===== config.mk =====
export PLATFORM = asap7
export DESIGN_NAME = period_sched
export DESIGN_NICKNAME = d
export VERILOG_FILES = /design/src/rtl/sched_pkg.sv /design/src/rtl/tick_gen.sv /design/src/rtl/period_sched.sv
export SDC_FILE = /design/constraint.sdc
export NUM_CORES = 1
export LEC_CHECK = 0
export BUFFER_PORTS_ARGS = -buffer_cell BUFx2_ASAP7_75t_R
export CORE_MARGIN = 2.5
export CORE_UTILIZATION = 24
export CORNER = BC
export DETAILED_ROUTE_END_ITERATION = 7
export MAX_ROUTING_LAYER = M5
export PLACE_DENSITY = 0.47
export REMOVE_ABC_BUFFERS = 1
export SLEW_MARGIN = 25
export SYNTH_ARGS = -nofsm -noshare
export SYNTH_HDL_FRONTEND = slang
export SYNTH_SLANG_ARGS = --single-unit

===== constraint.sdc =====
# times in ps, capacitances in fF
create_clock -name clk_in -period 570 [get_ports clk_in]
set_input_delay 28.5 -clock clk_in [delete_from_list [all_inputs] [get_ports clk_in]]
set_output_delay 28.5 -clock clk_in [all_outputs]
set_load 5 [all_outputs]

===== src/rtl/sched_pkg.sv =====
// Shared types and constants for the period scheduler: FSM state encoding,
// period width and the request clamp helper.
package sched_pkg;

  localparam int PERIOD_W = 32;

  typedef enum logic [1:0] {
    IDLE = 2'd0,
    RUN  = 2'd1,
    PEND = 2'd2,
    HOLD = 2'd3
  } state_t;

  function automatic logic [PERIOD_W-1:0] clamp_period(input logic [PERIOD_W-1:0] val,
                                                       input logic [PERIOD_W-1:0] min_val);
    return (val < min_val) ? min_val : val;
  endfunction

endpackage


===== src/rtl/tick_gen.sv =====
// Interval counter for the period scheduler: counts enabled cycles and emits a
// registered one-cycle tick every 'period' enabled cycles; clear wins over enable.
module tick_gen
  import sched_pkg::*;
(
  input  logic                clk_in,
  input  logic                rst,
  input  logic                en,
  input  logic                clr,
  input  logic [PERIOD_W-1:0] period,
  output logic                wrap,
  output logic                tick
);

  localparam logic [PERIOD_W-1:0] ONE = 1;

  logic [PERIOD_W-1:0] count;

  // wrap is the combinational "this edge ends the interval" flag; >= guards a
  // period shortened below the frozen count while held.
  assign wrap = en && !clr && (count >= period - ONE);

  always_ff @(posedge clk_in or posedge rst) begin
    if (rst) begin
      count <= '0;
      tick  <= 1'b0;
    end else begin
      tick <= wrap;
      if (clr || wrap) begin
        count <= '0;
      end else if (en) begin
        count <= count + ONE;
      end
    end
  end

endmodule


===== src/rtl/period_sched.sv =====
// Programmable periodic tick scheduler with start/stop/pause control and a
// valid/ready period-update port. Define PERIOD_SCHED_RAMP_EN for period ramping.
module period_sched
  import sched_pkg::*;
#(
  parameter logic [PERIOD_W-1:0] DEFAULT_PERIOD = 32'd50_000_000,
  parameter logic [PERIOD_W-1:0] MIN_PERIOD     = 32'd2,
  parameter logic [PERIOD_W-1:0] RAMP_STEP      = 32'd1_000_000,
  parameter logic [15:0]         RAMP_TICKS     = 16'd8
) (
  input  logic                clk_in,
  input  logic                rst,
  input  logic                start,
  input  logic                stop,
  input  logic                pause,
  input  logic                req_valid,
  input  logic [PERIOD_W-1:0] req_period,
  output logic                req_ready,
  output logic                tick,
  output logic [PERIOD_W-1:0] cur_period,
  output logic [1:0]          state_o,
  output logic                err
);

  state_t              state, state_next;
  logic                cnt_en;
  logic                wrap;
  logic                accept;
  logic                req_low;
  logic                pend_load;
  logic [PERIOD_W-1:0] req_clamped;
  logic [PERIOD_W-1:0] pend_period;

  assign accept      = req_valid && req_ready;
  assign req_low     = req_period < MIN_PERIOD;
  assign req_clamped = clamp_period(req_period, MIN_PERIOD);
  assign pend_load   = wrap && (state == PEND);

  always_ff @(posedge clk_in or posedge rst) begin
    if (rst) begin
      state <= IDLE;
    end else begin
      state <= state_next;
    end
  end

  always_comb begin
    state_next = state;
    if (stop) begin
      state_next = IDLE;
    end else begin
      case (state)
        IDLE: if (start) state_next = RUN;
        RUN: begin
          if (accept)     state_next = PEND;
          else if (pause) state_next = HOLD;
        end
        PEND: if (wrap) state_next = pause ? HOLD : RUN;
        HOLD: if (!pause) state_next = RUN;
        default: state_next = IDLE;
      endcase
    end
  end

  // HOLD counts on its exit edge so a pause of N cycles delays the tick by exactly N.
  always_comb begin
    req_ready = (state != PEND);
    state_o   = state;
    cnt_en    = (((state == RUN) || (state == HOLD)) && !pause) || (state == PEND);
  end

  tick_gen u_tick_gen (
    .clk_in (clk_in),
    .rst    (rst),
    .en     (cnt_en),
    .clr    (stop),
    .period (cur_period),
    .wrap   (wrap),
    .tick   (tick)
  );

`ifdef PERIOD_SCHED_RAMP_EN
  logic [15:0]         ramp_cnt;
  logic                ramp_hit;
  logic [PERIOD_W-1:0] ramp_period;

  assign ramp_hit    = wrap && ((ramp_cnt + 16'd1) >= RAMP_TICKS);
  assign ramp_period = (cur_period < MIN_PERIOD + RAMP_STEP) ? MIN_PERIOD
                                                             : cur_period - RAMP_STEP;

  // A buffered update landing on a ramp tick restarts the ramp count.
  always_ff @(posedge clk_in or posedge rst) begin
    if (rst) begin
      ramp_cnt <= '0;
    end else if (wrap) begin
      ramp_cnt <= (pend_load || ramp_hit) ? 16'd0 : ramp_cnt + 16'd1;
    end
  end
`endif

  always_ff @(posedge clk_in or posedge rst) begin
    if (rst) begin
      cur_period  <= DEFAULT_PERIOD;
      pend_period <= '0;
      err         <= 1'b0;
    end else begin
      err <= accept && req_low;
      if (accept && (state == RUN)) begin
        pend_period <= req_clamped;
      end
      if (pend_load) begin
        cur_period <= pend_period;
      end else if (accept && ((state == IDLE) || (state == HOLD))) begin
        cur_period <= req_clamped;
      end
`ifdef PERIOD_SCHED_RAMP_EN
      else if (ramp_hit) begin
        cur_period <= ramp_period;
      end
`endif
    end
  end

endmodule


---- Word level (Yosys, flattened, before mapping) ----
Index checks and enable logic that the tools add are counted.
operators by class
  $add $sub $neg .......................... 2
  order comparisons ....................... 2
  equal/unequal tests ..................... 8
  multiplexer cells ....................... 13
  reductions and logical operators ........ 18
operators with widths
  operator                                                     number
  2-to-1 mux 32 bit                                            5
  adder 32 x 1 -> 32 bit, second input constant                1
  >= comparator 32 bit                                         1
  less-than comparator 32 x 2 -> 1 bit, second input constant  1
  subtractor 32 x 1 -> 32 bit, second input constant           1
  2-to-1 mux 2 bit                                             7
  logical AND 1 bit                                            8
  one-hot mux 2 bit (4 select lines)                           1
  != test 3 bit, second input constant                         2
  == test 2 bit, second input constant                         2
  logical OR 1 bit                                             4
  != test 4 bit, second input constant                         1
  AND reduction 4 bit                                          1
  nonzero test 2 bit                                           2
  != test 3 x 2 -> 1 bit, second input constant                1
  == test 2 x 1 -> 1 bit, second input constant                1
  logical NOT 1 bit                                            2
  logical NOT 2 bit                                            1
  != test 2 bit, second input constant                         1
storage, ports and cells
  register bits after elaboration ......... 100
  input port bits ......................... 38
  output and inout bits ................... 37
  word-level logic and storage cells ...... 49

---- Longest topological paths before layout ----
Gate-level depths: netlist (run 1).
  word-level depth ........................ 9
  mapped depth ............................ 15
  gate-level depth less buffers ........... 11

---- Hierarchy ----
From an unflattened synthesis (run 1), not the netlist that was laid out.
second synthesis, totals
  cell total of the unflattened synthesis .. 722
  area total of the unflattened synthesis .. 98.386 um^2
by module, submodules not included
  module        instances  cells each  area each (um^2)  seq. area each (um^2)
  tick_gen      1          395         50.403            12.510
  period_sched  1          327         47.983            25.398

---- Worst setup path before layout (run 1) ----
Ideal clock, no wire load.
  path type ............................... register -> register
  from .................................... reg cur_period[1]
  to ...................................... reg u_tick_gen.count[19]
  setup time .............................. 14.9 ps
  arrival ................................. 351.2 ps
  data required time ...................... 555.1 ps
  slack ................................... 203.9 ps
  cell stages (with the launch flop) ...... 14
  path buffers ............................ 2
  period minus slack after synthesis ...... 366.1 ps
  cell sequence ........................... DFFASRHQNx1 > AND5x1 > AND3x1 > BUFx2 > AND5x1 > XNOR2x2 > XNOR2x2 > OA211x2 > NAND3x1 > AO21x1 > AND3x1 > AO21x1 > BUFx3 > AND3x1
between the ends
  cells in the longest elaborated chain, start to end .. 5
  elaborated cells between the ends (all ways) .. 6
  classes of those cells .................. add/sub (1); order compare (1); mux (1); reduce/logical (3)
ends and longest elaborated chain
  item                                                            RTL line             source
  start: declaration                                              period_sched.sv:20   output logic [PERIOD_W-1:0] cur_period,
  start signal: assignment                                        period_sched.sv:112  cur_period <= pend_period;
  start signal: assignment                                        period_sched.sv:114  cur_period <= req_clamped;
  subtractor 32 x 1 -> 32 bit (*)                                 tick_gen.sv:21       assign wrap = en && !clr && (count >= period - ONE);
  >= comparator 32 bit (*)                                        tick_gen.sv:21
  logical AND 1 bit (*)                                           tick_gen.sv:21
  logical OR 1 bit (*)                                            tick_gen.sv:29       if (clr || wrap) begin
  2-to-1 mux 32 bit / nonzero test 2 bit (equally long branches)  -
  end signal: assignment                                          tick_gen.sv:32       count <= count + ONE;
  end: declaration                                                tick_gen.sv:17       logic [PERIOD_W-1:0] count;
Every way passes the cells marked *; elsewhere a longest branch is shown, timed or not.
A chain may end at the register's enable or synchronous reset.

---- Final worst setup path (run 1) ----
  from .................................... reg cur_period[1]
  to ...................................... reg cur_period[22]
between the ends
  cells in the longest elaborated chain, start to end .. 5
  elaborated cells between the ends (all ways) .. 6
  classes of those cells .................. add/sub (1); order compare (1); mux (1); reduce/logical (3)
ends and longest elaborated chain
  item                                                            RTL line            source
  subtractor 32 x 1 -> 32 bit (*)                                 tick_gen.sv:21
  >= comparator 32 bit (*)                                        tick_gen.sv:21
  logical AND 1 bit (*)                                           tick_gen.sv:21
  logical AND 1 bit (*)                                           period_sched.sv:37  assign pend_load = wrap && (state == PEND);
  2-to-1 mux 32 bit / nonzero test 2 bit (equally long branches)  -
Marked as above.

==> summary.txt, run 1 <==
Timing
  – Worst Skew: 5.25 ps
  – Endpoints failing hold: 0
  – Final WS setup: 83.0 ps
  – Fin crit period: 487 ps
  – Max Freq: 2.05 GHz
  – Pins Over Slew Limit: 0
  – Slew @ Worst Pin: between 150 and 200 ps
  – Setup violations, final: 0
  – Worst hold slack: 3.44 ps
  – Setup repair after global routing missed its margin: false
  – Post-Route Setup TNS: 0 ps
  – Final period util: 0.854
  – Slew headroom: 0.463

Yosys
  – Count of state elements after synthesis: 100
  – Simple-gate share of the synthesized area: 0.235
  – Count of cell types in the netlist: 41
  – Synth warn: 1
  – Post-Syn Instances: between 700 and 800
  – Synth async-reset ratio: 1.00
  – Area share of fa/ha/maj cells after synthesis: 0.00821
  – Main synth FF type: DFFASRHQNx1
  – Largest family of logic cells by synthesized area: simple AND/OR/NAND/NOR gates
  – XOR/XNOR share of the synthesized area: 0.0587
  – Post-Syn Area per Cell: 0.136 µm²
  – Complex-gate fraction of the synthesized area: 0.223
  – Mapped cell area: ~96 µm²
  – Sequential fraction of the synthesis area: 0.395

Detailed routing
  – Detailed Route Iter0 Violations: 202
  – Antenna Violating Nets Remaining: 0
  – DRC errors left: 0
  – Post-Route WL: 2430 µm
  – Vias per inst: 6.96
  – Pre-Repair DR Iteration Count: 4
  – Routed WL per cell: 2.32 µm
  – Vias: between 7,000 and 8,000

Clock network
  – Clock-pin slew on the worst setup and hold paths: 24 ps
  – Postcts setup bufs: 0
  – CTS root buf: BUFx4
  – CTS Sinks: 100
  – CTS tree: built
  – Clock Tree Buf Depth: 2
  – Worst-Skew Late Latency: between 50 and 60 ps
  – H-tree depth: 3
  – Inserted Clock Buffers: 9

Power
  – PD cells: 8410 mW/mm²
  – Pleak: around 0.055 µW
  – VDD IR-drop max: 1.85 mV

Run
  – Maxcap violations: 0

Placement
  – Port Buffers: 74
  – Post-Place Worst Slack: between 90 and 100 ps
  – DP HPWL: 1800 µm
  – GPL Wtd Cong: 0.581

Final layout
  – Finished Core Util: 0.286
  – Fraction of layout cells with a size suffix above 1: 0.354
  – Area delta synth->final: 17.0%
  – Nets@finish: between 900 and 1,000
  – N_diodes: 0

Die
  – Row cnt: 73
  – Initial core utilization: 0.244
  – Die area: 625 µm²
  – Std-Cell Core Area: approximately 390 µm²
  – IO Pins: 75
  – Die width: about 25 µm
  – Die height: 25.0 µm

Worst setup path
  – Crit Path Category: reg2reg
  – Setup crit end kind: flop
  – Worst path max stage delay: 72 ps
  – CP max-delay cell: AND5x1
  – CP Cell Sequence: AND5x1, AND4x1, AND3x1, NOR2x1, AOI211x1, AND4x1, OA211x2, OAI21x1, AO31x2, NOR2x1, AO221x1
  – FF-to-FF setup slack: 83 ps
  – CP arrival: 524 ps
  – Startpoint Class: flop
  – Worst EP required: between 600 and 700 ps
  – CP max FO: 32

Global routing
  – Vias in the first global route: approximately 6,400
  – Total grt overflow: 0
  – Overall routing resource usage: 0.0600
  – Global-route wire length before repair: 3640 µm
  – Largest net degree at the start of global routing: 101

Outcome
  – Status: finished clean

Worst hold path
  – Worst Hold Class: in2reg
[power breakdown]
part	switching, µW	internal, µW
logic	222	207
clock network	99.1	59.1
registers	59.3	298
total	381	563
[repair_timing]
item / in CTS / in global routing
hold endpoints to repair: 31 / 47
setup endpoints to repair: 0 / 0
resized for setup: 0 / 0
hold buffers: 34 / 12
[synth_stat cells, types with 2 or more instances]
master / count / area [µm²]
INVx1: 95 / 4.16
XNOR2x2: 28 / 4.49
OA22x2: 4 / 0.583
AND3x1: 51 / 4.46
AO21x1: 59 / 5.16
OR4x1: 11 / 1.12
AND2x2: 55 / 4.81
NAND2x1: 28 / 2.45
DFFASRHQNx1: 100 / 37.9
AOI22x1: 3 / 0.437
AO31x2: 2 / 0.467
BUFx3: 9 / 0.787
MAJx2: 6 / 0.787
BUFx2: 34 / 2.48
OA211x2: 18 / 2.10
AOI21x1: 3 / 0.350
OAI21x1: 11 / 1.28
AO32x1: 4 / 0.467
XOR2x2: 6 / 0.962
OR3x1: 19 / 1.66
AO221x1: 34 / 4.96
AND4x1: 12 / 1.22
AND5x1: 10 / 1.17
NAND3x1: 10 / 1.60
NOR2x1: 12 / 1.05
OR5x1: 10 / 1.17
AO22x1: 3 / 0.394
AOI221x1: 3 / 0.612
OA21x2: 38 / 3.88
OR2x2: 16 / 1.40
[flip-flops by register name, summed over array words and instances, names as in the netlist]
register	count
pend_period	32
state_o	2
cur_period	32
err	1
u_tick_gen.tick	1
u_tick_gen.count	32
[per-stage QoR]
stage	total power [µW]	std cells	instance area [µm²]
finish	944	1046	112
global route	982	1046	112
CTS	950	1033	111
detailed placement	788	983	107
global placement	788	983	107
floorplan	701	760	96.8
[placed cells by master (no fill, tap or decap), types with 3 or more instances in the layout]
cell type / n
OAI21x1: 11
AOI21x1: 3
AOI221x1: 3
OR2x2: 16
INVx1: 94
AND4x1: 12
NAND2x1: 28
INVx5: 4
AOI22x1: 3
AO21x1: 59
AND3x1: 51
OA211x2: 18
AO22x1: 3
DFFASRHQNx1: 100
BUFx4: 9
MAJx2: 6
OR3x1: 19
XNOR2x2: 28
NOR2x1: 12
AND5x1: 10
AO32x1: 4
TIEHIx1: 100
AND2x2: 55
NAND3x1: 10
OR5x1: 10
AO221x1: 34
OA21x2: 38
BUFx2: 121
XOR2x2: 6
OR4x1: 11
OA22x2: 4
[cell type report]
type,instances,area (µm²)
fill,1839,281
clock inverter,5,0.496
sequential,100,37.9
clock buffer,11,1.22
timing repair buffer,124,9.39
inverter,96,4.23
multi-input combinational,464,50.3
tie,100,4.37
tap,146,4.26
[cells by family after synthesis]
logic type                 count (synthesis)
adders and majority gates                  6
other                                      1
DFF                                      100
and+or+nand+nor                          237
xor gates and xnor gates                  35
buffers and inverters                    140
AOI/OAI and AO/OA                        186
[critical path: cells and delay by family, from the launching register on]
kind / cells / cell delay, ps
AO/OA/AOI/OAI: 5 / 102
flip-flops: 1 / 56
AND/OR/NAND/NOR: 6 / 290
[final timing paths]
| check | startpoint | end | cells after the start |
|---|---|---|---|
| hold / removal | req_period[17] | pend_period[17] | 3 |
| setup reg to reg | cur_period[1] | cur_period[22] | 11 |
| hold reg to reg | pend_period[15] | cur_period[15] | 2 |
| max in group asynchronous | rst | cur_period[22] | 5 |
| min in group asynchronous | rst | state_o[0] | 4 |
| setup / recovery | cur_period[1] | cur_period[22] | 11 |
[metal layers]
metal	share of wire	wire length, µm	GRT usage
M2	0.42	1010	0.106
M3	0.49	1180	0.0924
M4	0.063	154	0.0127
M5	0.034	82	0.0127
M6	0	0	-
M7	0	0	-
(Power assumes the default switching activity.)
==> run 2, diff against run 1 <==
--- a/config.mk
+++ b/config.mk
@@ -5,7 +5,9 @@
 export SDC_FILE = /design/constraint.sdc
 export NUM_CORES = 1
 export LEC_CHECK = 0
+export ABC_CLOCK_PERIOD_IN_PS = 580
 export BUFFER_PORTS_ARGS = -buffer_cell BUFx2_ASAP7_75t_R
+export CORE_ASPECT_RATIO = 0.8
 export CORE_MARGIN = 2.5
 export CORE_UTILIZATION = 24
 export CORNER = BC
==> constraint.sdc (replaced) <==
# times in ps, capacitances in fF
create_clock -name clk_in -period 580 [get_ports clk_in]
set_input_delay 29 -clock clk_in [delete_from_list [all_inputs] [get_ports clk_in]]
set_output_delay 29 -clock clk_in [all_outputs]
set_load 5 [all_outputs]
==> run 2 against run 1 <==
  * Sequential share of layout area up 0.33 points
  * Combinational power down 2%
  * Fmax up 3.8%
  * Core utilization down 0.18 points
  * First-iteration DRC count up 9.4%
  * Sequential power down 1%
  * Wire length about the same
  * Total power up 1.9%
  * Cell count down 3.3%
  * Worst hold slack worse by 0.90 ps
==> summary.txt, run 2 (synthesized netlist as in run 1, its figures left out) <==
Timing
  – Setup violations, final: 0 (unchanged)
  – Worst Skew: 4.56 ps (-0.697 ps)
  – Setup repair after global routing missed its margin: false
  – Final period util: 0.809 (-0.0453)
  – Fin crit period: 469 ps (-17.7 ps)
  – Slew @ Worst Pin: 196 ps (+24.4 ps)
  – Post-Route Setup TNS: 0 ps (unchanged)
  – Max Freq: 2.13 GHz (+3.8%)
  – Pins Over Slew Limit: 0 (unchanged)
  – Endpoints failing hold: 0 (unchanged)
  – Slew headroom: 0.387 (-0.0764)

Worst hold path
  – Worst Hold Class: in2async

Clock network
  – Clock Tree Buf Depth: 2 (unchanged)
  – CTS root buf: BUFx8
  – Clock-pin slew on the worst setup and hold paths: 15 ps (-8 ps)
  – CTS tree: built
  – Postcts setup bufs: 0 (unchanged)
  – Inserted Clock Buffers: 9 (unchanged)
  – Post-CTS sizing: 0 (unchanged)
  – Worst-Skew Late Latency: 45 ps (-7 ps)
  – H-tree depth: 3 (unchanged)
  – CTS Sinks: 100 (unchanged)

Detailed routing
  – Post-Route WL: 2430 µm (about the same)
  – M2 wire length: 1110 µm (+9.3%)
  – M3 wire length: 1080 µm (-8.0%)
  – Vias per inst: 7.12 (+2.3%)
  – Vias: 7,205 (-1.1%)
  – Antenna Violating Nets Remaining: 0 (unchanged)
  – DRC errors left: 0 (unchanged)
  – Routed WL per cell: 2.40 µm (+3.3%)
  – Pre-Repair DR Iteration Count: 4 (unchanged)
  – M4 WL post-DR: 173 µm (+12%)
  – Detailed Route Iter0 Violations: 221 (+9.4%)

Placement
  – GPL Wtd Cong: 0.589 (+1.3%)
  – Port Buffers: 74 (unchanged)
  – Placed Cells: 967 (-1.6%)
  – DP HPWL: 1810 µm (+0.44%)

Die
  – Initial core utilization: 0.245 (+0.000837)
  – Die height: 22.9 µm (-8.4%)
  – Die area: 626 µm² (+0.20%)
  – Die width: 27.4 µm (+9.4%)
  – Std-Cell Core Area: 391 µm² (-0.34%)
  – Row cnt: 65 (-11%)
  – IO Pins: 75 (unchanged)

Worst setup path
  – Startpoint Class: flop
  – CP arrival: 499 ps (-26 ps)
  – Worst R2R Path Depth: 12 (+1)
  – Start point of the critical path: cur_period[6]
  – Worst EP required: 609 ps (+2 ps)
  – FF-to-FF setup slack: 111 ps (+28 ps)
  – Setup crit end kind: flop
  – Reg-to-Reg End: u_tick_gen.count[24]
  – R2R Path Start: cur_period[6]
  – Crit Path Category: reg2reg
  – CP max FO: 17 (-47%)

Final layout
  – Finished Core Util: 0.284 (-0.00178)
  – Finished Layout Cells: 1,012 (-3.3%)
  – N_diodes: 0 (unchanged)
  – Area delta synth->final: 15.9%
  – Biggest regs: cur_period: 32 flops, pend_period: 32 flops, u_tick_gen.count: 32 flops
  – Fill count: 1,818 (-1.1%)
  – Most common cell after layout, fill and taps aside: BUFx2
  – Fraction of layout cells with a size suffix above 1: 0.341 (-0.0132)
  – Nets@finish: 916 (-1.8%)
  – Commonest cells after routing, fill and taps aside: 103 x BUFx2, 100 x DFFASRHQNx1, 100 x TIEHIx1

Power
  – VDD IR-drop max: 1.65 mV (-11%)
  – Design Power: 962 µW (+1.9%)
  – Pleak: 0.0549 µW (-0.18%)
  – PD cells: 8650 mW/mm² (+2.9%)

Global routing
  – Overall routing resource usage: 0.0599 (-0.000114)
  – Vias in the first global route: 6,233 (-2.0%)
  – Largest net degree at the start of global routing: 56 (-45%)
  – Global-route wire length before repair: 3650 µm (+0.30%)
  – Total grt overflow: 0 (unchanged)

Run
  – Maxcap violations: 0 (unchanged)

Outcome
  – Status: finished clean
-- run 2: cell types whose count changed in the layout (fill, tap and decap cells not counted), sizes merged --
cell,previous run,this run
INV,101,100
BUF,135,118
-- run 2: how the worst max path moves through the flow --
stage	end	slack, ps	cells past startpoint
final	u_tick_gen.count[24]	111	12
after global routing	u_tick_gen.count[24]	93	12
after CTS	u_tick_gen.count[24]	113	12
after detailed placement	u_tick_gen.count[24]	115	12
after global placement	u_tick_gen.count[24]	119	12
after floorplan	u_tick_gen.count[10]	134	11
-- run 2: worst max-delay path, stage by stage (launching register included) --
cell and delay (ps):
DFFASRHQNx1 68, AND3x1 47, AND4x1 64, AND3x1 43
OA211x2 24, AOI211x1 9, AND4x1 20, OA211x2 29
OAI21x1 12, AND3x1 25, AO21x1 44, BUFx3 33
AND3x1 23
-- run 2: final cells by class --
cell class / count / area, µm² / area share
clock inverter: 4 / 0.365 / 0.00328
inverter: 96 / 4.23 / 0.0380
tie: 100 / 4.37 / 0.0394
timing repair buffer: 107 / 8.15 / 0.0733
tap: 130 / 3.79 / 0.0341
multi-input combinational: 464 / 50.3 / 0.453
clock buffer: 11 / 1.98 / 0.0178
sequential: 100 / 37.9 / 0.341
-- run 2: power by group --
| group | internal (µW) | switching (µW) | total [µW] | leakage (µW) |
|---|---|---|---|---|
| Sequential | 294 | 58.2 | 352 | 0.0112 |
| Clock | 94.3 | 96.6 | 191 | 0.00203 |
| Combinational | 202 | 217 | 419 | 0.0416 |
-- run 2: per-layer routing --
layer | vias to the layer above | global-route usage | part of all wire
M7 | - | - | 0
M6 | 0 | - | 0
M5 | 0 | 0.0126 | 0.026
M4 | 63 | 0.0163 | 0.071
M3 | 298 | 0.0824 | 0.45
M2 | 4126 | 0.114 | 0.46
M1 | 2718 | - | -
-- run 2: through the flow --
step	instance area (µm²)	setup slack (ps)	hold slack [ps]
final	111	111	2.54
after global routing	111	93.0	1.57
after CTS	111	113	2.78
after detailed placement	106	115	47.7
after global placement	106	119	47.6
after floorplan	96.8	134	27.8
-- run 2: what timing repair did --
item | 4_1_cts | 5_1_grt
endpoints found under the setup margin | 0 | 0
hold buffers | 29 | 0
hold endpoints to repair | 29 | 0
==> run 3, diff against run 2 <==
--- a/config.mk
+++ b/config.mk
@@ -5,7 +5,8 @@
 export SDC_FILE = /design/constraint.sdc
 export NUM_CORES = 1
 export LEC_CHECK = 0
-export ABC_CLOCK_PERIOD_IN_PS = 580
+export ABC_AREA = 1
+export ABC_CLOCK_PERIOD_IN_PS = 420
 export BUFFER_PORTS_ARGS = -buffer_cell BUFx2_ASAP7_75t_R
 export CORE_ASPECT_RATIO = 0.8
 export CORE_MARGIN = 2.5
@@ -13,7 +14,7 @@
 export CORNER = BC
 export DETAILED_ROUTE_END_ITERATION = 7
 export MAX_ROUTING_LAYER = M5
-export PLACE_DENSITY = 0.47
+export PLACE_DENSITY = 0.48
 export REMOVE_ABC_BUFFERS = 1
 export SLEW_MARGIN = 25
 export SYNTH_ARGS = -nofsm -noshare
==> constraint.sdc (replaced) <==
# times in ps, capacitances in fF
create_clock -name clk_in -period 420 [get_ports clk_in]
set_input_delay 21 -clock clk_in [delete_from_list [all_inputs] [get_ports clk_in]]
set_output_delay 21 -clock clk_in [all_outputs]
set_load 5 [all_outputs]
==> run 3 against run 2 <==
  * Critical path depth up 6
  * Cell count increased by 34%
  * Combinational power rose to 3.3 times the previous value
  * Total power is 130% higher
  * Core utilization decreased by 0.22 points
  * Worst hold slack got worse by 0.20 ps
  * Flip-flop and latch count stayed put
  * Clock power rose by 36%
  * Global-route usage grew 0.14 points
  * Largest cell class unchanged
==> summary.txt, run 3 <==
Yosys
  – Largest family of logic cells by synthesized area: simple AND/OR/NAND/NOR gates
  – Synth warn: 1 (unchanged)
  – Post-Syn Instances: 1,006 (+43%)
  – Most frequent cell after synthesis: NAND2x1
  – Sequential fraction of the synthesis area: 0.315 (-0.0805)
  – Simple-gate share of the synthesized area: 0.374 (+0.139)
  – Share of the synthesized area in the top cell type: 0.315 (-0.0805)
  – Count of cell types in the netlist: 33 (-20%)
  – Main synth FF type: DFFASRHQNx1
  – Complex-gate fraction of the synthesized area: 0.175 (-0.0481)
  – XOR/XNOR share of the synthesized area: 0.0426 (-0.0161)
  – Post-Syn Area per Cell: 0.120 µm² (-12%)
  – Mapped cell area: 120 µm² (+26%)
  – Synth async-reset ratio: 1.00 (unchanged)
  – Count of state elements after synthesis: 100 (unchanged)
  – Top cell type by total area after synthesis: DFFASRHQNx1
  – Synth cell count leaders: 180 x NAND2x1, 168 x INVx1, 100 x DFFASRHQNx1, 100 x NOR2x1, 81 x AOI21x1
  – Area share of fa/ha/maj cells after synthesis: 0.00545 (-0.00276)
  – Top cells by area, synth: DFFASRHQNx1 31%, NAND2x1 13%, AOI21x1 7.8%

Timing
  – Slew @ Worst Pin: 125 ps (-71.0 ps)
  – Setup repair after global routing missed its margin: false
  – Slew headroom: 0.609 (+0.222)
  – Pins Over Slew Limit: 0 (unchanged)
  – Setup violations, final: 0 (unchanged)
  – Endpoints failing hold: 0 (unchanged)
  – Fin crit period: 395 ps (-74.6 ps)
  – Final period util: 0.940 (+0.131)
  – Worst Skew: 3.99 ps (-0.564 ps)
  – Max Freq: 2.53 GHz (+19%)

Worst setup path
  – Setup crit end kind: flop
  – Worst EP required: 450 ps (-159 ps)
  – CP arrival: 425 ps (-74 ps)
  – Crit path top cell by count: NAND2x1
  – Startpoint Class: flop
  – CP delay by family, top: simple AND/OR/NAND/NOR gates
  – Buf/Inv on CP: 3 (+2)
  – Crit Path Category: reg2reg
  – CP max FO: 24 (+7)
  – CP max-delay cell: DFFASRHQNx1
  – CP Cell Sequence: NAND2x2, NOR2x2, NAND2x2, BUFx3, NOR2x1, NAND2x1, XOR2x2, XOR2x2, NOR2x1, NAND2x1, OAI21x1, INVx1, AOI21x1, OAI21x1, NOR2x2, BUFx6f, AOI21x1, NAND2x1
  – Worst path max stage delay: 56 ps (-12 ps)

Final layout
  – Fill count: 2,343 (+29%)
  – Fraction of layout cells with a size suffix above 1: 0.213 (-0.129)
  – Biggest regs: cur_period: 32 flops, pend_period: 32 flops, u_tick_gen.count: 32 flops
  – Nets@finish: 1,247 (+36%)
  – N_diodes: 0 (unchanged)
  – Most common cell after layout, fill and taps aside: NAND2x1
  – Commonest cells after routing, fill and taps aside: 180 x NAND2x1, 167 x INVx1, 110 x BUFx2
  – FF+latch area: 37.9 µm² (unchanged)
  – Area delta synth->final: 15.3%
  – Finished Core Util: 0.282 (-0.00215)
  – Multi-input combinational cell area: 71.9 µm² (+43%)
  – Finished Layout Cells: 1,360 (+34%)

Global routing
  – Overall routing resource usage: 0.0613 (+0.00139)
  – Global-route wire length before repair: 4440 µm (+22%)
  – Vias in the first global route: 7,680 (+23%)
  – Total grt overflow: 0 (unchanged)
  – Largest net degree at the start of global routing: 56 (unchanged)

Placement
  – DP HPWL: 2380 µm (+31%)
  – Placed Cells: 1,308 (+35%)
  – GPL Wtd Cong: 0.598 (+1.5%)
  – Port Buffers: 74 (unchanged)

Clock network
  – Clock-pin slew on the worst setup and hold paths: 16 ps (about the same)
  – Worst-Skew Late Latency: 45 ps (about the same)
  – CTS root buf: BUFx8
  – Inserted Clock Buffers: 9 (unchanged)
  – CTS tree: built
  – CTS Sinks: 100 (unchanged)
  – Post-CTS sizing: 0 (unchanged)
  – Clock Tree Buf Depth: 2 (unchanged)
  – Postcts setup bufs: 0 (unchanged)
  – H-tree depth: 3 (unchanged)

Die
  – Die height: 25.0 µm (+9.4%)
  – IO Pins: 75 (unchanged)
  – Die area: 752 µm² (+20%)
  – Row cnt: 73 (+12%)
  – Initial core utilization: 0.244 (-0.000659)
  – Std-Cell Core Area: 493 µm² (+26%)
  – Die width: 30.0 µm (+9.9%)

Detailed routing
  – DRC errors left: 0 (unchanged)
  – Post-Route WL: 2890 µm (+19%)
  – Pre-Repair DR Iteration Count: 4 (unchanged)
  – Detailed Route Iter0 Violations: 128 (-42%)
  – Routed WL per cell: 2.12 µm (-11%)
  – Antenna Violating Nets Remaining: 0 (unchanged)
  – Vias per inst: 6.37 (-11%)
  – Vias: 8,664 (+20%)

Run
  – Maxcap violations: 0 (unchanged)

Outcome
  – Status: finished clean

Power
  – Pleak: 0.0727 µW (+32%)
  – PD cells: 16,000 mW/mm² (+85%)
  – VDD IR-drop max: 3.33 mV (+100%)

Worst hold path
  – Worst Hold Class: in2async
-- run 3: cell families after synthesis --
kind of cell             count (synthesis)
AO/OA/AOI/OAI                          192
XOR/XNOR                                32
adder cells (fa/ha/maj)                  5
buffers and inverters                  209
flip-flops                             100
other                                    1
AND/OR/NAND/NOR                        467
-- run 3: area by class of cell --
cell class | instances | share of cell area
Multi-Input combinational cell | 696 | 0.518
Timing Repair Buffer | 132 | 0.0764
Tap cell | 146 | 0.0307
Tie cell | 100 | 0.0315
Clock inverter | 4 | 0.00262
Clock buffer | 12 | 0.0141
Sequential cell | 100 | 0.273
Inverter | 170 | 0.0539
-- run 3: metal layers --
metal  vias to the layer above  GRT usage  wire length (µm)
M7                           -          -                 0
M6                           0          -                 0
M5                           0     0.0128                93
M4                          74     0.0142               194
M3                         300     0.0886              1330
M2                        4824      0.114              1270
M1                        3466          -                 -
-- run 3: report_power, final --
group	total, µW	switching, µW	leakage [µW]	internal (µW)
Sequential	570	102	0.0109	468
Combinational	1400	891	0.0598	504
Clock	259	133	0.00196	126
-- run 3: metrics by stage --
step | total power [µW] | setup TNS (ps) | instance area (µm²) | setup slack, ps | hold WS, ps
2_1_floorplan | 1720 | -288 | 122 | -8.99 | 15.6
3_3_place_gp | 1970 | 0 | 133 | 34.0 | 42.0
3_5_place_dp | 1980 | 0 | 133 | 31.2 | 41.5
4_1_cts | 2250 | 0 | 138 | 26.4 | 0.458
5_1_grt | 2320 | 0 | 139 | 8.58 | 0.537
6_report | 2220 | 0 | 139 | 25.3 | 2.33
-- run 3: repair_timing --
item,in CTS,in global routing
endpoints found under the setup margin,0,0
hold endpoints to repair,59,7
hold buffers,32,2
-- run 3: worst paths after layout --
path	from	end	slack (ps)	cells after the start
worst min-delay path	rst	pend_period[31]	2	4
worst max register to register	cur_period[5]	cur_period[3]	25	18
max in group asynchronous	rst	cur_period[7]	331	6
min in group clk_in	req_period[0]	pend_period[0]	5	4
worst max-delay path	cur_period[5]	cur_period[3]	25	18
worst min register to register	pend_period[8]	cur_period[8]	47	3
-- run 3: worst reg2reg max path, stage by stage, from the launching register on --
cell         delay, ps
DFFASRHQNx1         56
NAND2x2             26
NOR2x2              20
NAND2x2             14
BUFx3               23
NOR2x1              23
NAND2x1             13
XOR2x2              29
XOR2x2              22
NOR2x1              12
NAND2x1             12
OAI21x1             16
INVx1               10
AOI21x1             11
OAI21x1             14
NOR2x2              12
BUFx6f              19
AOI21x1             36
NAND2x1             13
